$ cat src/rtl/mfm_pkg.sv
// Shared types and constants for the MFM ID-field framer: FSM states, the A1
// missing-clock mark, CRC-CCITT parameters and the ID/data mark byte values.
package mfm_pkg;

   typedef enum logic [1:0] {
      HUNT,
      MARK,
      HDR,
      CRCB
   } state_t;

   localparam logic [15:0] MARK_PATTERN = 16'h4489;
   localparam logic [15:0] CRC_POLY     = 16'h1021;
   localparam logic [15:0] CRC_PRESET   = 16'hFFFF;

   // CRC_PRESET after 8'hA1 has been clocked through MSB-first.
   localparam logic [15:0] CRC_A1       = 16'h443B;

   localparam logic [7:0]  BYTE_A1      = 8'hA1;
   localparam logic [7:0]  ID_MARK_FE   = 8'hFE;
   localparam logic [7:0]  ID_MARK_FF   = 8'hFF;
   localparam logic [7:0]  ID_MARK_FC   = 8'hFC;
   localparam logic [7:0]  ID_MARK_FD   = 8'hFD;
   localparam logic [7:0]  DATA_MARK_F8 = 8'hF8;
   localparam logic [7:0]  DATA_MARK_FB = 8'hFB;

   function automatic logic [15:0] crc_ccitt_bit(input logic [15:0] crc, input logic din);
      crc_ccitt_bit = {crc[14:0], 1'b0} ^ ((crc[15] ^ din) ? CRC_POLY : 16'h0000);
   endfunction

endpackage

$ cat src/rtl/mfm_crc16.sv
// Serial CRC-CCITT register: preset, load with the post-A1 value, or step one
// data bit MSB-first. Also exposes the value one step ahead for end-of-field checks.
module mfm_crc16
   import mfm_pkg::*;
(
   input  logic        i_clk,
   input  logic        i_rst,
   input  logic        i_preset,
   input  logic        i_load,
   input  logic        i_step,
   input  logic        i_bit,
   output logic [15:0] o_crc_stepped
);

   logic [15:0] r_crc;
   logic [15:0] w_stepped;

   assign w_stepped     = crc_ccitt_bit(r_crc, i_bit);
   assign o_crc_stepped = w_stepped;

   // NOTE: sequential state is written with non-blocking assignments only.
   always_ff @(posedge i_clk or posedge i_rst) begin
      if (i_rst)         r_crc <= CRC_PRESET;
      else if (i_preset) r_crc <= CRC_PRESET;
      else if (i_load)   r_crc <= CRC_A1;
      else if (i_step)   r_crc <= w_stepped;
   end

endmodule

$ cat src/rtl/mfm_id_framer.sv
// Hunts the A1 address mark in the recovered MFM cell stream, frames bytes and
// decodes the ID field (mark, cylinder, head, sector, CRC) for the controller.
module mfm_id_framer
   import mfm_pkg::*;
(
   input  logic       clk_50,
   input  logic       reset,
   input  logic       bit_strobe,
   input  logic       mfm_cell,
   output logic       in_sync,
   output logic       id_valid,
   output logic       id_crc_ok,
   output logic [9:0] cylinder,
   output logic [2:0] head,
   output logic [7:0] sector,
   output logic       bad_block,
   output logic       data_mark,
   output logic       sync_lost
);

   state_t      r_state, w_state_next;
   // Only 15 cells are stored; the 16-bit post-shift word is formed combinationally.
   logic [14:0] r_shift;
   logic [3:0]  r_cnt;
   logic [1:0]  r_byte_idx, w_byte_idx_next;
   logic [1:0]  r_cyl_hi_sh, w_cyl_hi;
   logic [7:0]  r_cyl_lo_sh, r_sec_sh;
   logic [2:0]  r_head_sh;
   logic        r_bad_sh;
   logic        r_id_valid, r_id_crc_ok, r_data_mark, r_sync_lost, r_bad_block;
   logic [9:0]  r_cylinder;
   logic [2:0]  r_head;
   logic [7:0]  r_sector;

   logic [15:0] w_shift, w_crc_stepped;
   logic [7:0]  w_byte;
   logic        w_mark_hit, w_byte_done, w_viol;
   logic        w_crc_preset, w_crc_load, w_crc_step;
   logic        w_id_valid, w_data_mark, w_sync_lost;
   logic        w_cap_cyl_hi, w_cap_cyl_lo, w_cap_head, w_cap_sec;

   assign w_shift     = {r_shift, mfm_cell};
   assign w_byte      = {w_shift[14], w_shift[12], w_shift[10], w_shift[8],
                         w_shift[6],  w_shift[4],  w_shift[2],  w_shift[0]};
   assign w_mark_hit  = bit_strobe && (r_state == HUNT) && (w_shift == MARK_PATTERN);
   assign w_byte_done = bit_strobe && (r_cnt == 4'd15);
   assign w_viol      = bit_strobe && (r_state != HUNT) && (w_shift[1:0] == 2'b11);
   assign w_crc_step  = bit_strobe && (r_state != HUNT) && r_cnt[0];

   mfm_crc16 u_crc (
      .i_clk         (clk_50),
      .i_rst         (reset),
      .i_preset      (w_crc_preset),
      .i_load        (w_crc_load),
      .i_step        (w_crc_step),
      .i_bit         (mfm_cell),
      .o_crc_stepped (w_crc_stepped)
   );

   always_ff @(posedge clk_50 or posedge reset) begin
      if (reset) r_state <= HUNT;
      else       r_state <= w_state_next;
   end

   always_comb begin
      // NOTE: every signal driven here gets a default first, so no latch is inferred.
      w_state_next    = r_state;
      w_byte_idx_next = r_byte_idx;
      w_crc_preset    = 1'b0;
      w_crc_load      = 1'b0;
      w_id_valid      = 1'b0;
      w_data_mark     = 1'b0;
      w_sync_lost     = 1'b0;
      w_cap_cyl_hi    = 1'b0;
      w_cap_cyl_lo    = 1'b0;
      w_cap_head      = 1'b0;
      w_cap_sec       = 1'b0;
      w_cyl_hi        = 2'd0;
      if (r_state == HUNT) begin
         if (w_mark_hit) begin
            w_state_next = MARK;
            w_crc_load   = 1'b1;
         end
      end else if (w_viol) begin
         w_sync_lost  = 1'b1;
         w_state_next = HUNT;
         w_crc_preset = 1'b1;
      end else if (w_byte_done) begin
         case (r_state)
            MARK: begin
               w_byte_idx_next = 2'd0;
               case (w_byte)
                  ID_MARK_FE: begin w_cap_cyl_hi = 1'b1; w_cyl_hi = 2'd0; w_state_next = HDR; end
                  ID_MARK_FF: begin w_cap_cyl_hi = 1'b1; w_cyl_hi = 2'd1; w_state_next = HDR; end
                  ID_MARK_FC: begin w_cap_cyl_hi = 1'b1; w_cyl_hi = 2'd2; w_state_next = HDR; end
                  ID_MARK_FD: begin w_cap_cyl_hi = 1'b1; w_cyl_hi = 2'd3; w_state_next = HDR; end
                  DATA_MARK_F8, DATA_MARK_FB: begin
                     w_data_mark  = 1'b1;
                     w_state_next = HUNT;
                     w_crc_preset = 1'b1;
                  end
                  BYTE_A1: begin
                     if (w_shift == MARK_PATTERN) begin
                        w_crc_load = 1'b1;
                     end else begin
                        w_sync_lost  = 1'b1;
                        w_state_next = HUNT;
                        w_crc_preset = 1'b1;
                     end
                  end
                  default: begin
                     w_sync_lost  = 1'b1;
                     w_state_next = HUNT;
                     w_crc_preset = 1'b1;
                  end
               endcase
            end
            HDR: begin
               case (r_byte_idx)
                  2'd0:    w_cap_cyl_lo = 1'b1;
                  2'd1:    w_cap_head   = 1'b1;
                  default: w_cap_sec    = 1'b1;
               endcase
               if (r_byte_idx == 2'd2) begin
                  w_state_next    = CRCB;
                  w_byte_idx_next = 2'd0;
               end else begin
                  w_byte_idx_next = r_byte_idx + 2'd1;
               end
            end
            CRCB: begin
               if (r_byte_idx == 2'd1) begin
                  w_id_valid      = 1'b1;
                  w_state_next    = HUNT;
                  w_crc_preset    = 1'b1;
                  w_byte_idx_next = 2'd0;
               end else begin
                  w_byte_idx_next = 2'd1;
               end
            end
            default: ;
         endcase
      end
   end

   always_ff @(posedge clk_50 or posedge reset) begin
      if (reset) begin
         r_shift     <= '0;
         r_cnt       <= '0;
         r_byte_idx  <= '0;
         r_cyl_hi_sh <= '0;
         r_cyl_lo_sh <= '0;
         r_head_sh   <= '0;
         r_bad_sh    <= 1'b0;
         r_sec_sh    <= '0;
         r_id_valid  <= 1'b0;
         r_data_mark <= 1'b0;
         r_sync_lost <= 1'b0;
         r_id_crc_ok <= 1'b0;
         r_cylinder  <= '0;
         r_head      <= '0;
         r_sector    <= '0;
         r_bad_block <= 1'b0;
      end else begin
         r_byte_idx  <= w_byte_idx_next;
         r_id_valid  <= w_id_valid;
         r_data_mark <= w_data_mark;
         r_sync_lost <= w_sync_lost;
         if (bit_strobe) begin
            r_shift <= w_shift[14:0];
            r_cnt   <= (r_state == HUNT) ? 4'd0 : r_cnt + 4'd1;
         end
         if (w_cap_cyl_hi) r_cyl_hi_sh <= w_cyl_hi;
         if (w_cap_cyl_lo) r_cyl_lo_sh <= w_byte;
         if (w_cap_head) begin
            r_head_sh <= w_byte[2:0];
            r_bad_sh  <= w_byte[7];
         end
         if (w_cap_sec) r_sec_sh <= w_byte;
         // Held fields move only together with the id_valid pulse.
         if (w_id_valid) begin
            r_id_crc_ok <= (w_crc_stepped == 16'h0000);
            r_cylinder  <= {r_cyl_hi_sh, r_cyl_lo_sh};
            r_head      <= r_head_sh;
            r_sector    <= r_sec_sh;
            r_bad_block <= r_bad_sh;
         end
      end
   end

   assign in_sync   = (r_state != HUNT);
   assign id_valid  = r_id_valid;
   assign id_crc_ok = r_id_crc_ok;
   assign cylinder  = r_cylinder;
   assign head      = r_head;
   assign sector    = r_sector;
   assign bad_block = r_bad_block;
   assign data_mark = r_data_mark;
   assign sync_lost = r_sync_lost;

endmodule

$ cat config.mk
export PLATFORM = asap7
export DESIGN_NAME = mfm_id_framer
export DESIGN_NICKNAME = d
export VERILOG_FILES = /design/src/rtl/mfm_pkg.sv /design/src/rtl/mfm_crc16.sv /design/src/rtl/mfm_id_framer.sv
export SDC_FILE = /design/constraint.sdc
export NUM_CORES = 1
export LEC_CHECK = 0
export ABC_AREA = 1
export BUFFER_PORTS_ARGS = -buffer_cell BUFx2_ASAP7_75t_R
export CAP_MARGIN = 15
export CORE_UTILIZATION = 45
export CORNER = BC
export CTS_BUF_LIST = BUFx4_ASAP7_75t_R BUFx8_ASAP7_75t_R BUFx16f_ASAP7_75t_R
export DETAILED_ROUTE_END_ITERATION = 8
export PLACE_DENSITY = 0.68
export SLEW_MARGIN = 15
export SYNTH_ARGS = -nofsm -noshare
export SYNTH_HDL_FRONTEND = slang
export SYNTH_SLANG_ARGS = --single-unit
$ cat constraint.sdc
# times in ps, capacitances in fF
create_clock -name clk_50 -period 340 [get_ports clk_50]
set_clock_uncertainty 20 [all_clocks]
set_input_delay 85 -clock clk_50 [delete_from_list [all_inputs] [get_ports clk_50]]
set_output_delay 85 -clock clk_50 [all_outputs]
set_load 0.5 [all_outputs]
$ cat asap7_excerpts/config.mk
# Some lines of asap7/config.mk
# A value set with ?= is a default, which the design's own settings replace.
export DONT_USE_CELLS          = *x1p*_ASAP7* *xp*_ASAP7*
export DONT_USE_CELLS          += SDF* ICG*
export IO_PLACER_H             ?= M4
export IO_PLACER_V             ?= M5
export MIN_ROUTING_LAYER       ?= M2
export MIN_CLK_ROUTING_LAYER   ?= M4
export MAX_ROUTING_LAYER       ?= M7
$ cat asap7_excerpts/tech.lef
# Some lines of asap7/lef/asap7_tech_1x_201209.lef
LAYER M1
  TYPE ROUTING ;
  DIRECTION VERTICAL ;
  PITCH 0.036 ;
  WIDTH 0.018 ;
END M1
LAYER M2
  TYPE ROUTING ;
  DIRECTION HORIZONTAL ;
  WIDTH 0.018 ;
  PITCH 0.045 0.036 ;
END M2
LAYER M3
  TYPE ROUTING ;
  DIRECTION VERTICAL ;
  PITCH 0.036 ;
  WIDTH 0.018 ;
END M3
LAYER M4
  TYPE ROUTING ;
  DIRECTION HORIZONTAL ;
  PITCH 0.048 ;
  WIDTH 0.024 ;
END M4
LAYER M5
  TYPE ROUTING ;
  DIRECTION VERTICAL ;
  PITCH 0.048 ;
  WIDTH 0.024 ;
END M5
LAYER M6
  TYPE ROUTING ;
  DIRECTION HORIZONTAL ;
  PITCH 0.064 ;
  WIDTH 0.032 ;
END M6
LAYER M7
  TYPE ROUTING ;
  DIRECTION VERTICAL ;
  PITCH 0.064 ;
  WIDTH 0.032 ;
  TYPE ROUTING ;
  DIRECTION VERTICAL ;
END M7
# Some lines of asap7/lef/asap7sc7p5t_28_R_1x_220121a.lef
SITE asap7sc7p5t
  CLASS CORE ;
  SIZE 0.054 BY 0.270 ;
END asap7sc7p5t
$ cat asap7_excerpts/setRC.tcl
# Some lines of asap7/setRC.tcl
# kohm/um and fF/um, for estimates until the routed wires are extracted.
set_layer_rc -layer M2 -resistance 4.62311E-02 -capacitance 1.84542E-01
set_layer_rc -layer M3 -resistance 3.63251E-02 -capacitance 1.53955E-01
set_layer_rc -layer M4 -resistance 2.03083E-02 -capacitance 1.89434E-01
set_layer_rc -layer M5 -resistance 1.93005E-02 -capacitance 1.71593E-01
set_layer_rc -layer M6 -resistance 1.18619E-02 -capacitance 1.76146E-01
set_layer_rc -layer M7 -resistance 1.25311E-02 -capacitance 1.47030E-01
set_wire_rc -signal -resistance 3.23151E-02 -capacitance 1.73323E-01
set_wire_rc -clock -resistance 5.13971E-02 -capacitance 1.44549E-01
$ cat asap7_excerpts/cells.lib
/* Excerpt of the cell library that the flow read, with its values unchanged. It holds, for a
   selection of cell families, the type with the most total area after synthesis (run 1). It also
   covers part of the worst setup path after layout (run 1). Delay tables are given for some arcs of
   that path, cut to the rows and columns near its slews and loads. All files have the units and
   conditions of the first. Other cells, attributes and tables are omitted. */
/* asap7/lib/NLDM/asap7sc7p5t_INVBUF_RVT_FF_nldm_220122.lib.gz */
library (asap7sc7p5t_INVBUF_RVT_FF_nldm_211120) {
  delay_model : table_lookup;
  capacitive_load_unit (1,ff);
  leakage_power_unit : "1pW";
  time_unit : "1ps";
  voltage_unit : "1V";
  input_threshold_pct_fall : 50;
  input_threshold_pct_rise : 50;
  nom_temperature : 0;
  nom_voltage : 0.77;
  output_threshold_pct_fall : 50;
  output_threshold_pct_rise : 50;
  slew_lower_threshold_pct_fall : 10;
  slew_lower_threshold_pct_rise : 10;
  slew_upper_threshold_pct_fall : 90;
  slew_upper_threshold_pct_rise : 90;
  operating_conditions (PVT_0P77V_0C) {
    process : 1;
    temperature : 0;
    voltage : 0.77;
  }
  lu_table_template (delay_template_7x7_x1) {
    variable_1 : input_net_transition;
    variable_2 : total_output_net_capacitance;
  }
  cell (BUFx2_ASAP7_75t_R) {
    area : 0.0729;
    pin (Y) {
      direction : output;
      function : "A";
      timing () {
        related_pin : "A";
        timing_sense : positive_unate;
        timing_type : combinational;
        cell_rise (delay_template_7x7_x1) {
          index_1 ("80, 160");
          index_2 ("1.44, 2.88, 5.76");
          values ( \
            "25.6039, 28.1015, 32.3042", \
            "31.6728, 34.398, 38.8072" \
          );
        }
      }
    }
    pin (A) {
      direction : input;
      capacitance : 0.577042;
    }
  }
}
/* asap7/lib/NLDM/asap7sc7p5t_OA_RVT_FF_nldm_211120.lib.gz */
library (asap7sc7p5t_OA_RVT_FF_nldm_211120) {
  cell (OAI21x1_ASAP7_75t_R) {
    area : 0.11664;
    leakage_power () {
      value : 91.5746;
    }
    pin (Y) {
      direction : output;
      function : "(!A1 * !A2) + (!B)";
    }
    pin (A1) {
      direction : input;
      capacitance : 1.23921;
    }
    pin (A2) {
      direction : input;
      capacitance : 1.07892;
    }
    pin (B) {
      direction : input;
      capacitance : 1.37889;
    }
  }
}
/* asap7/lib/NLDM/asap7sc7p5t_SIMPLE_RVT_FF_nldm_211120.lib.gz */
library (asap7sc7p5t_SIMPLE_RVT_FF_nldm_250407) {
  lu_table_template (delay_template_7x7) {
    variable_1 : input_net_transition;
    variable_2 : total_output_net_capacitance;
  }
  cell (NAND2x1_ASAP7_75t_R) {
    area : 0.08748;
    cell_leakage_power : 73.0228;
    leakage_power () {
      value : 73.0228;
    }
    pin (Y) {
      direction : output;
      function : "(!A) + (!B)";
      timing () {
        related_pin : "B";
        timing_sense : negative_unate;
        timing_type : combinational;
        cell_rise (delay_template_7x7) {
          index_1 ("20, 40");
          index_2 ("11.52, 23.04, 46.08");
          values ( \
            "40.2995, 70.6058, 131.058", \
            "47.2529, 77.6117, 138.115" \
          );
        }
      }
    }
    pin (A) {
      direction : input;
      capacitance : 1.07898;
    }
    pin (B) {
      direction : input;
      capacitance : 1.08055;
    }
  }
  cell (NOR2x1_ASAP7_75t_R) {
    area : 0.08748;
    cell_leakage_power : 45.8729;
    leakage_power () {
      value : 45.8729;
    }
    pin (Y) {
      direction : output;
      function : "(!A * !B)";
    }
    pin (A) {
      direction : input;
      capacitance : 1.08944;
    }
    pin (B) {
      direction : input;
      capacitance : 1.10419;
    }
  }
}
/* asap7/lib/NLDM/asap7sc7p5t_SEQ_RVT_FF_nldm_220123.lib */
library (asap7sc7p5t_SEQ_RVT_FF_nldm_220123) {
  lu_table_template (delay_template_7x7) {
    variable_1 : input_net_transition;
    variable_2 : total_output_net_capacitance;
  }
  cell (DFFASRHQNx1_ASAP7_75t_R) {
    area : 0.37908;
    leakage_power () {
      value : 190.671;
    }
    pin (QN) {
      direction : output;
      function : "IQN";
      timing () {
        related_pin : "CLK";
        timing_sense : non_unate;
        timing_type : rising_edge;
        cell_fall (delay_template_7x7) {
          index_1 ("10, 20, 40, 80");
          index_2 ("2.88, 5.76, 11.52");
          values ( \
            "48.2945, 57.9249, 73.4601", \
            "51.0991, 60.73, 76.2625", \
            "55.2367, 64.8754, 80.4174", \
            "60.7485, 70.3828, 85.9414" \
          );
        }
      }
    }
    pin (CLK) {
      direction : input;
      capacitance : 0.503152;
    }
    pin (D) {
      direction : input;
      capacitance : 0.623429;
    }
    pin (RESETN) {
      direction : input;
      capacitance : 0.802909;
    }
    pin (SETN) {
      direction : input;
      capacitance : 1.16446;
    }
    ff (IQN,IQNN) {
      clear : "!SETN";
      clocked_on : "CLK";
      next_state : "!D";
      preset : "!RESETN";
    }
  }
}
Use of the excerpt's cells after synthesis (run 1)
cells by type
  cell              number  area (um^2)
  DFFASRHQNx1       87      32.980
  OAI21x1           52      6.065
  NAND2x1           67      5.861
  NOR2x1            57      4.986
  BUFx2             4       0.292
  other types (27)  227     22.045
  total             494     72.229

Cell delays on the worst setup path of the routed design (run 1)
With extracted wires. A load is pins plus wire; the timer also models wire resistance, so a delay can differ from the table's value at that load.

launch
  path kind = flip-flop to output port
  launch clock arrival = 48.4 ps

arcs
  cell         pins       transitions   input wire delay (ps)  slew at the input (ps)  output load (fF)  cell delay (ps)  arrival at the output (ps)
  DFFASRHQNx1  CLK to QN  rise to fall  0.0                    20.4                    5.08              58.4             106.9
  NAND2x1      B to Y     fall to rise  0.3                    39.1                    12.82             48.9             156.0
  BUFx2        A to Y     rise to rise  3.9                    88.0                    0.62              24.8             184.7

at the end point
  arrival = 184.7 ps
  required time = 235.0 ps
  path slack = 50.3 ps

==> results of run 1 <==
-- worst paths after layout --
path / startpoint / endpoint / slack (ps) / depth (start not counted)
worst max-delay path: r_state[1]$_DFFE_PP0P_ / in_sync / 50 / 2
worst min-delay path: r_sec_sh[7]$_DFFE_PP0P_ / sector[7]$_DFFE_PP0P_ / 17 / 1
worst max register to register: r_state[1]$_DFFE_PP0P_ / r_head_sh[0]$_DFFE_PP0P_ / 55 / 7
worst min register to register: r_sec_sh[7]$_DFFE_PP0P_ / sector[7]$_DFFE_PP0P_ / 17 / 1
max in group asynchronous: reset / r_shift[7]$_DFFE_PP0P_ / 186 / 3
min in group asynchronous: reset / sector[7]$_DFFE_PP0P_ / 31 / 2
-- cells in the final DEF (no fill, tap or decap), drive strengths merged, types with 8 or more instances in the layout --
cell,count
NAND3,16
NOR2,67
BUF,51
INV,75
AOI21,11
AND2,8
NAND2,86
AO21,49
TIEHI,87
OAI21,52
DFFASRHQN,87
-- cells by family after synthesis --
group / synth area share, %
and+or+nand+nor: 28.1
xor gates and xnor gates: 0.222
DFF: 45.7
other: 0.0606
AOI/OAI and AO/OA: 17.0
buffers and inverters: 8.94
-- metal layers --
metal / part of all wire [%] / up-vias / global-route usage (%)
M7: 0 / - / 0
M6: 0 / 0 / 0
M5: 2.4 / 0 / 2.35
M4: 6.4 / 27 / 1.53
M3: 51 / 174 / 14.1
M2: 40 / 2452 / 16.3
M1: - / 1685 / -
-- power breakdown --
group / leakage (uW) / internal [uW] / switching [uW]
Combinational: 0.0301 / 132 / 209
Sequential: 0.00994 / 377 / 60.9
Clock: 0.00120 / 78.9 / 149
Total: 0.0412 / 588 / 419
-- worst max-delay path: stages (launching register included) --
cell and delay (ps):
DFFASRHQNx1_ASAP7_75t_R 58, NAND2x1_ASAP7_75t_R 49, BUFx2_ASAP7_75t_R 25
-- state kept, by name (all words and copies together), names as in the netlist, 3 cells and up --
| name | flops |
|---|---|
| r_shift | 15 |
| cylinder | 10 |
| r_cnt | 4 |
| r_sec_sh | 8 |
| u_crc.r_crc | 16 |
| r_head_sh | 3 |
| sector | 8 |
| head | 3 |
| r_cyl_lo_sh | 8 |
-- Yosys cell counts --
master	number	area, um^2
AND2x2_ASAP7_75t_R	8	0.700
AND3x1_ASAP7_75t_R	4	0.350
AND3x2_ASAP7_75t_R	1	0.102
AND3x4_ASAP7_75t_R	1	0.204
AND4x1_ASAP7_75t_R	1	0.102
AO21x1_ASAP7_75t_R	44	3.85
AO21x2_ASAP7_75t_R	5	0.510
AO32x1_ASAP7_75t_R	2	0.233
AOI21x1_ASAP7_75t_R	11	1.28
BUFx12f_ASAP7_75t_R	2	0.525
BUFx2_ASAP7_75t_R	4	0.292
BUFx3_ASAP7_75t_R	6	0.525
BUFx4f_ASAP7_75t_R	4	0.467
BUFx6f_ASAP7_75t_R	10	1.46
DFFASRHQNx1_ASAP7_75t_R	87	33.0
INVx1_ASAP7_75t_R	62	2.71
INVx2_ASAP7_75t_R	3	0.175
INVx3_ASAP7_75t_R	3	0.219
INVx4_ASAP7_75t_R	1	0.0875
NAND2x1_ASAP7_75t_R	67	5.86
NAND2x2_ASAP7_75t_R	19	2.77
NAND3x1_ASAP7_75t_R	16	2.57
NOR2x1_ASAP7_75t_R	57	4.99
NOR2x2_ASAP7_75t_R	10	1.46
NOR3x1_ASAP7_75t_R	5	0.802
OA21x2_ASAP7_75t_R	2	0.204
OAI21x1_ASAP7_75t_R	52	6.07
OAI22x1_ASAP7_75t_R	1	0.146
OR2x2_ASAP7_75t_R	1	0.0875
OR4x1_ASAP7_75t_R	3	0.306
TIEHIx1_ASAP7_75t_R	1	0.0437
XOR2x2_ASAP7_75t_R	1	0.160
-- stage by stage --
stage                     setup WS [ps]  std cells  hold slack [ps]  instance area (um^2)
after floorplan                    67.6        580             16.8                  76.0
after global placement             37.9        688             18.0                  78.8
after detailed placement           36.3        688             18.3                  78.8
after CTS                          49.5        704             17.1                  80.6
after global routing               41.5        704             18.7                  80.6
final                              50.3        704             17.0                  80.6
-- cell type report --
type	instances	area, um^2
Clock buffer	9	0.919
Multi-Input combinational cell	311	32.7
Sequential cell	87	33.0
Clock inverter	7	0.875
Timing Repair Buffer	42	3.41
Fill cell	823	76.3
Inverter	69	3.21
Tap cell	92	2.68
Tie cell	87	3.81
==> metrics.log, run 1 <==
INFO  metric status = completed
INFO  metric route.detailed.wl_per_inst = 1.63 um
INFO  metric detailroute.via_count = 4338
INFO  metric count_of_max_cap_constraint_violations = 0
INFO  metric via_count_of_the_first_global_routing_pass = 4030
INFO  metric yosysSeqAreaShare = 45.7%
INFO  metric final_hold_viol_count = 0
INFO  metric powerDensity = 12500 nW/um^2
INFO  metric routed-wl-m4 = 73 um
INFO  metric post_drt_via_cell_ratio = 6.16
INFO  metric max_slew_margin = 68.2%
INFO  metric row_count = 46
INFO  metric core = 157 um^2
INFO  metric m3_length = 585 um
INFO  metric post_synth_inst_count = 494
INFO  metric tritoncts = done
INFO  metric numClockSinks = 87
INFO  metric leakage = 0.0412 uW
INFO  metric timing.setup.critical_path_class = reg -> out
INFO  metric ys_types = 32
INFO  metric number_of_warnings_issued_by_yosys = 1
INFO  metric clkTransAtPathRegs = 20 ps
INFO  metric final_net_count = 611
INFO  metric die_height = 14.7 um
INFO  metric irDropWorstVdd = 3.45 mV
INFO  metric layout-drive-gt1-share = 18.6%
INFO  metric drt_pass1_iterations = 4
INFO  metric cts.path.max_buffers = 2
INFO  metric postCtsSetupBuffers = 0
INFO  metric global_route.usage.total = 7.02%
INFO  metric num_antenna_cells = 0
INFO  metric die_area = 215 um^2
INFO  metric gp_routability_congestion = 0.554
INFO  metric rsz0062_at_grt = false
INFO  metric initial_core_utilization = 46.0%
INFO  metric tightest_slew = 102 ps
INFO  metric clock_latency = 50 ps
INFO  metric post-route-period-util = 85.2%
INFO  metric final_util = 51.4%
INFO  metric arr_time_crit_path = 185 ps
INFO  metric period_needed = 290 ps
INFO  metric fin_total_pwr = 1010 uW
INFO  metric area_delta_synth_final = 11.6%
INFO  metric postSynthRegisterBits = 87
INFO  metric worst_ep_required_time = 235 ps
INFO  metric h_tree_levels = 3
INFO  metric max_freq = 3450 MHz
INFO  metric cts_root_buf = BUFx4_ASAP7_75t_R
INFO  metric cts-buffers-inserted = 9
INFO  metric syn-cell-area = 72.2 um^2
INFO  metric buffer_ports.inserted = 30
INFO  metric maximum_number_of_pins_on_one_net_before_global_route_repair = 53
INFO  metric routed_m2_length = 460 um
INFO  metric synth.avg_cell_area = 0.146 um^2
INFO  metric totalNegativeSetupSlack = 0 ps
INFO  metric post_cts_resized = 0
INFO  metric finalSetupViolCount = 0
INFO  metric drcViolationCount = 0
INFO  metric worstSetupEndpointType = primary output
INFO  metric worst_hold_path_type = reg -> reg
INFO  metric ctsHoldBuffers = 0
INFO  metric grt_overflow = 0
INFO  metric die-width = 14.7 um
INFO  metric num_io_pins = 31
INFO  metric hpwlAfterDp = 853 um
INFO  metric timing.critical_path.from_type = flop
INFO  metric drt-initial-drc-count = 73
INFO  metric global_route_wire_length_before_repair = 1940 um
INFO  metric path_max_fanout = 11
INFO  metric finalWirelength = 1150 um
INFO  metric maxSlewViolCount = 0
INFO  metric ant_nets = 0
No activity file was read; power rests on OpenSTA's default activity.
==> run 2, diff against run 1 <==
- MAX_ROUTING_LAYER: not set -> M5
==> run 2 against run 1 <==
Against the previous run:
- combinational power hardly changed
- setup slack worse by 0.069 ps
- wire length is 0.79% higher
- maximum frequency hardly changed
- non-clock buffer count stayed put
- critical path depth stayed put
- worst hold slack worse by 2.4 ps
- clock-buffer cell count stayed put
- final area is 0.38% lower
- clock power is 4% lower
- sequential power hardly changed
- utilization is 0.20 points lower
==> metrics.log, run 2 (synthesis gave the netlist of run 1 again) <==
INFO  metric die_height = 14.7 um
INFO  metric numClockSinks = 87
INFO  metric num_io_pins = 31
INFO  metric arr_time_crit_path = 185 ps
INFO  metric row_count = 46
INFO  metric ctsHoldBuffers = 0
INFO  metric tightest_slew = 95.5 ps
INFO  metric clock_latency = 49 ps
INFO  metric buffer_ports.inserted = 30
INFO  metric finalSetupViolCount = 0
INFO  metric crit_path_cell_trace = NAND2x1, BUFx2
INFO  metric regMostFlops = u_crc.r_crc
INFO  metric route.detailed.wl_per_inst = 1.64 um
INFO  metric post_drt_via_cell_ratio = 6.09
INFO  metric timing.setup.critical_path_class = reg -> out
INFO  metric clock_power_share = 21.9%
INFO  metric tritoncts = done
INFO  metric cts-buffers-inserted = 9
INFO  metric most-common-layout-cells = DFFASRHQNx1_ASAP7_75t_R (87), TIEHIx1_ASAP7_75t_R (87), NAND2x1_ASAP7_75t_R (67), INVx1_ASAP7_75t_R (61), NOR2x1_ASAP7_75t_R (57)
INFO  metric max_slew_margin = 70.2%
INFO  metric die-width = 14.7 um
INFO  metric finalWirelength = 1160 um
INFO  metric drt_pass1_iterations = 3
INFO  metric timing.critical_path.from_type = flop
INFO  metric path_max_fanout = 11
INFO  metric largest_register_ffs = 16
INFO  metric cts_root_buf = BUFx4_ASAP7_75t_R
INFO  metric hpwlAfterDp = 855 um
INFO  metric cts.path.max_buffers = 2
INFO  metric drcViolationCount = 0
INFO  metric global_route_wire_length_before_repair = 1950 um
INFO  metric r2r_setup_slack = 55 ps
INFO  metric critical-path-max-stage-delay = 58 ps
INFO  metric grt_overflow = 0
INFO  metric final_net_count = 611
INFO  metric detailroute.via_count = 4287
INFO  metric worst_hold_path.endpoint = cylinder[5]$_DFFE_PP0P_
INFO  metric intPower = 585 uW
INFO  metric die_area = 215 um^2
INFO  metric worst_hold_path_type = reg -> reg
INFO  metric powerDensity = 12400 nW/um^2
INFO  metric post_cts_resized = 0
INFO  metric worstSetupEndpointType = primary output
INFO  metric cpMaxStageDelayCell = DFFASRHQNx1_ASAP7_75t_R
INFO  metric global_route.usage.total = 9.22%
INFO  metric timing.reg2reg.worst_path_depth = 7
INFO  metric initial_core_utilization = 46.0%
INFO  metric postCtsSetupBuffers = 0
INFO  metric maximum_number_of_pins_on_one_net_before_global_route_repair = 53
INFO  metric gp_routability_congestion = 0.623
INFO  metric hold_depth = 1
INFO  metric status = completed
INFO  metric drt-initial-drc-count = 126
INFO  metric core = 157 um^2
INFO  metric area_delta_synth_final = 11.2%
INFO  metric irDropWorstVdd = 4.05 mV
INFO  metric post-route-period-util = 85.2%
INFO  metric worstReg2RegStart = r_state[1]$_DFFE_PP0P_
INFO  metric leakage = 0.0411 uW
INFO  metric switching_share = 41.3%
INFO  metric layout-drive-gt1-share = 18.6%
INFO  metric power.share.combinational = 34.2%
INFO  metric power.switching = 412 uW
INFO  metric num_antenna_cells = 0
INFO  metric sequentialPowerShare = 43.9%
INFO  metric max_freq = 3450 MHz
INFO  metric totalNegativeSetupSlack = 0 ps
INFO  metric hold_ws = 14.6 ps
INFO  metric rsz0062_at_grt = false
INFO  metric via_count_of_the_first_global_routing_pass = 4057
INFO  metric worst_ep_required_time = 235 ps
INFO  metric critical_path.reg2reg.endpoint = r_head_sh[0]$_DFFE_PP0P_
INFO  metric count_of_max_cap_constraint_violations = 0
INFO  metric maxSlewViolCount = 0
INFO  metric ant_nets = 0
INFO  metric final_hold_viol_count = 0
INFO  metric clkTransAtPathRegs = 21 ps
INFO  metric period_needed = 290 ps
INFO  metric h_tree_levels = 3
INFO  metric hold_path.startpoint = r_cyl_lo_sh[5]$_DFFE_PP0P_
==> run 2: cell count changes in the layout (fill, tap and decap cells not counted) <==
cell / before / now
INVx5_ASAP7_75t_R: 3 / 2
INVx4_ASAP7_75t_R: 3 / 2
CKINVDCx5p33_ASAP7_75t_R: 1 / 0
INVx2_ASAP7_75t_R: 4 / 5
INVx3_ASAP7_75t_R: 4 / 6
==> run 2: routing by layer <==
metal | vias up | track usage [%] | wire length (um)
M1 | 1685 | - | -
M2 | 2406 | 16.4 | 458
M3 | 167 | 14.1 | 592
M4 | 29 | 1.62 | 72
M5 | 0 | 2.50 | 32
M6 | 0 | - | 0
M7 | - | - | 0
==> run 2: area by class of cell <==
class | count | area, um^2
Multi-Input combinational cell | 311 | 32.7
Tie cell | 87 | 3.81
Clock buffer | 9 | 0.919
Timing Repair Buffer | 42 | 3.41
Fill cell | 841 | 76.6
Inverter | 69 | 3.21
Clock inverter | 7 | 0.569
Tap cell | 92 | 2.68
Sequential cell | 87 | 33.0
==> run 2: per-stage QoR <==
step	setup WS, ps	instance area [um^2]	power (uW)	cells	utilization (%)
2_1_floorplan	67.6	76.0	772	580	-
3_3_place_gp	37.7	78.8	784	688	50.2
3_5_place_dp	36.6	78.8	787	688	50.2
4_1_cts	49.5	80.3	1000	704	51.2
5_1_grt	40.6	80.3	1030	704	51.2
6_report	50.2	80.3	996	704	51.2
==> run 2: how the worst max path moves through the flow <==
stage	start	slack [ps]	to
after floorplan	mfm_cell	68	u_crc.r_crc[3]$_DFFE_PP1P_
after global placement	mfm_cell	38	u_crc.r_crc[10]$_DFFE_PP1P_
after detailed placement	bit_strobe	37	r_head_sh[0]$_DFFE_PP0P_
after CTS	r_state[1]$_DFFE_PP0P_	49	in_sync
after global routing	r_state[1]$_DFFE_PP0P_	41	in_sync
final	r_state[1]$_DFFE_PP0P_	50	in_sync
==> run 2: critical path, delay by kind of cell (launching register included) <==
kind                   cells  cell delay, ps
flip-flops                 1              58
AND/OR/NAND/NOR            1              49
buffers and inverters      1              25
==> run 2: power by group through the flow <==
stage                     Combinational (uW)  Clock [uW]  Sequential (uW)
after detailed placement                 340           0              447
after global placement                   337           0              447
after floorplan                          343           0              429
after CTS                                341         222              438
final                                    341         218              437
after global routing                     358         234              441
==> run 3, diff against run 2 <==
- ABC_AREA: 1 -> 0
- PLACE_DENSITY: 0.68 -> 0.69
==> run 3 against run 2 <==
Against the previous run:
- combinational power shrank 15%
- clock power is essentially flat
- maximum frequency grew 5.1%
- first-iteration DRC count shrank 52%
- synthesized cell count shrank 17%
- worst hold slack gained 2.0 ps
- register-to-register slack gained 26 ps
- non-clock buffer count shrank 1
- utilization grew 1.1 points
- critical path type unchanged
- sequential share of layout area grew 5.3 points
==> metrics.log, run 3 <==
INFO  metric status = completed
INFO  metric count_of_max_cap_constraint_violations = 0
INFO  metric ys_types = 31
INFO  metric crit_path_cell_trace = AND2x2, INVx2, BUFx2
INFO  metric synthDominantAreaCellType = DFFASRHQNx1_ASAP7_75t_R
INFO  metric worst_ep_required_time = 235 ps
INFO  metric period_needed = 276 ps
INFO  metric tightest_slew = 126 ps
INFO  metric num_antenna_cells = 0
INFO  metric final_hold_viol_count = 0
INFO  metric layout.filler_cells = 723
INFO  metric rsz0062_at_grt = false
INFO  metric r2r_setup_slack = 81 ps
INFO  metric h_tree_levels = 3
INFO  metric die_height = 13.8 um
INFO  metric timing.critical_path.from_type = flop
INFO  metric drt_pass1_iterations = 2
INFO  metric maximum_number_of_pins_on_one_net_before_global_route_repair = 60
INFO  metric synth_top_cell_area_share = 53.0%
INFO  metric path_max_fanout = 8
INFO  metric final_util = 52.3%
INFO  metric detailroute.via_count = 3940
INFO  metric most-common-layout-cells = DFFASRHQNx1_ASAP7_75t_R (87), TIEHIx1_ASAP7_75t_R (87), INVx1_ASAP7_75t_R (46), AND2x2_ASAP7_75t_R (41), NAND2x1_ASAP7_75t_R (41)
INFO  metric power.switching = 338 uW
INFO  metric final-seq-area = 33.0 um^2
INFO  metric post_synth_inst_count = 412
INFO  metric global_route_wire_length_before_repair = 1770 um
INFO  metric postSynth.asyncResetShare = 100%
INFO  metric regMostFlops = u_crc.r_crc
INFO  metric ant_nets = 0
INFO  metric layout-drive-gt1-share = 29.3%
INFO  metric timing.setup.critical_path_class = reg -> out
INFO  metric drt-initial-drc-count = 61
INFO  metric cts_root_buf = BUFx4_ASAP7_75t_R
INFO  metric core = 136 um^2
INFO  metric yosys.cell_count.top_type = DFFASRHQNx1_ASAP7_75t_R
INFO  metric route.detailed.wl_per_inst = 1.72 um
INFO  metric tritoncts = done
INFO  metric die_area = 189 um^2
INFO  metric switching_share = 34.0%
INFO  metric synthFlopType = DFFASRHQNx1_ASAP7_75t_R
INFO  metric num_io_pins = 31
INFO  metric yosysSeqAreaShare = 53.0%
INFO  metric initial_core_utilization = 45.7%
INFO  metric area_delta_synth_final = 14.3%
INFO  metric via_count_of_the_first_global_routing_pass = 3669
INFO  metric clkTransAtPathRegs = 19 ps
INFO  metric netlist_top_cells_area = DFFASRHQNx1_ASAP7_75t_R (53%), AOI21x1_ASAP7_75t_R (6.8%), OA21x2_ASAP7_75t_R (5.9%)
INFO  metric die-width = 13.8 um
INFO  metric global_route.usage.m2 = 17.1%
INFO  metric cts.path.max_buffers = 2
INFO  metric powerDensity = 14000 nW/um^2
INFO  metric sequentialPowerShare = 48.7%
INFO  metric postLayoutCellArea = 71.1 um^2
INFO  metric maxSlewViolCount = 0
INFO  metric arr_time_crit_path = 171 ps
INFO  metric intPower = 656 uW
INFO  metric largest_register_ffs = 16
INFO  metric global_route.usage.total = 9.25%
INFO  metric max_freq = 3630 MHz
INFO  metric worst_hold_path_type = reg -> reg
INFO  metric postCtsSetupBuffers = 0
INFO  metric synthTopCellsByCount = DFFASRHQNx1_ASAP7_75t_R (87), INVx1_ASAP7_75t_R (47), AND2x2_ASAP7_75t_R (41), NAND2x1_ASAP7_75t_R (41)
INFO  metric post_cts_resized = 0
INFO  metric dpl-instance-area = 69.6 um^2
INFO  metric multi_input_gate_area_in_the_final_layout = 24.8 um^2
INFO  metric power.share.combinational = 29.0%
INFO  metric clock_latency = 47 ps
INFO  metric synth.avg_cell_area = 0.151 um^2
INFO  metric post_drt_via_cell_ratio = 6.41
INFO  metric max_slew_margin = 60.7%
INFO  metric cpMaxStageDelayCell = DFFASRHQNx1_ASAP7_75t_R
INFO  metric cts-buffers-inserted = 9
INFO  metric gp_routability_congestion = 0.660
INFO  metric use_m3 = 13.8%
INFO  metric worstSetupEndpointType = primary output
INFO  metric postSynthRegisterBits = 87
INFO  metric number_of_warnings_issued_by_yosys = 1
INFO  metric drcViolationCount = 0
INFO  metric critical-path-max-stage-delay = 62 ps
INFO  metric grt_overflow = 0
INFO  metric clock_power_share = 22.3%
INFO  metric numClockSinks = 87
INFO  metric row_count = 43
INFO  metric buffer_ports.inserted = 30
INFO  metric syn-cell-area = 62.2 um^2
INFO  metric ctsHoldBuffers = 0
INFO  metric m4_usage = 1.76%
INFO  metric finalSetupViolCount = 0
INFO  metric final_net_count = 529
INFO  metric globalRoute.busiestLayer = M2
INFO  metric finalWirelength = 1060 um
INFO  metric hpwlAfterDp = 762 um
INFO  metric leakage = 0.0384 uW
INFO  metric totalNegativeSetupSlack = 0 ps
INFO  metric post-route-period-util = 81.1%
INFO  metric irDropWorstVdd = 3.61 mV
[run 3: cell count changes in the layout (fill, tap and decap cells not counted), moves of 26 or more]
cell	delta
OAI21x1_ASAP7_75t_R	-41
AO21x1_ASAP7_75t_R	-29
OA21x2_ASAP7_75t_R	+34
NAND2x1_ASAP7_75t_R	-26
NOR2x1_ASAP7_75t_R	-56
AND2x2_ASAP7_75t_R	+33
[run 3: metal layers]
layer | wire length, um | up-vias
M2 | 429 | 2256
M3 | 528 | 172
M7 | 0 | -
M5 | 19 | 0
M1 | - | 1492
M4 | 80 | 20
M6 | 0 | 0
[run 3: cell type report]
cell class,count,area share (%)
Clock buffer,12,1.82
Clock inverter,3,0.328
Inverter,50,3.16
Multi-Input combinational cell,249,34.8
Sequential cell,87,46.4
Tap cell,86,3.53
Tie cell,87,5.35
Timing Repair Buffer,41,4.59
[run 3: final timing paths]
kind | startpoint | to | cells past startpoint
worst max-delay path | r_state[0]$_DFFE_PP0P_ | in_sync | 3
worst min-delay path | r_cyl_lo_sh[4]$_DFFE_PP0P_ | cylinder[4]$_DFFE_PP0P_ | 1
worst max register to register | r_state[0]$_DFFE_PP0P_ | r_cyl_hi_sh[0]$_DFFE_PP0P_ | 6
worst min register to register | r_cyl_lo_sh[4]$_DFFE_PP0P_ | cylinder[4]$_DFFE_PP0P_ | 1
max in group asynchronous | reset | r_cyl_lo_sh[2]$_DFFE_PP0P_ | 3
min in group asynchronous | reset | sector[1]$_DFFE_PP0P_ | 2
[run 3: critical path: cells and delay by family (launching register included)]
family / cells / cell delay, ps
buffers and inverters: 2 / 30
flip-flops: 1 / 62
AND/OR/NAND/NOR: 1 / 30
[run 3: power by group through the flow]
stage	logic, uW	registers (uW)	clock network [uW]
floorplan	276	478	0
global placement	283	493	0
detailed placement	286	494	0
CTS	287	484	224
global route	301	487	235
finish	289	484	221
[run 3: stage by stage]
step,instances,total power (uW),hold slack [ps],setup slack (ps)
CTS,615,995,16.7,64.3
floorplan,498,754,17.5,62.5
global route,615,1020,17.5,58.0
detailed placement,600,780,18.8,57.7
global placement,600,776,18.6,59.6
finish,615,994,16.6,64.2
[run 3: logic make-up (layout without fill, tap and decap cells)]
group / after synthesis / after routing / share of synthesized area (%)
compound gates: 106 / 106 / 18.4
xor+xnor: 4 / 4 / 1.03
buf+inv: 75 / 106 / 7.06
flops: 87 / 87 / 53.0
other cells: 1 / 87 / 0.0703
simple gates: 139 / 139 / 20.4
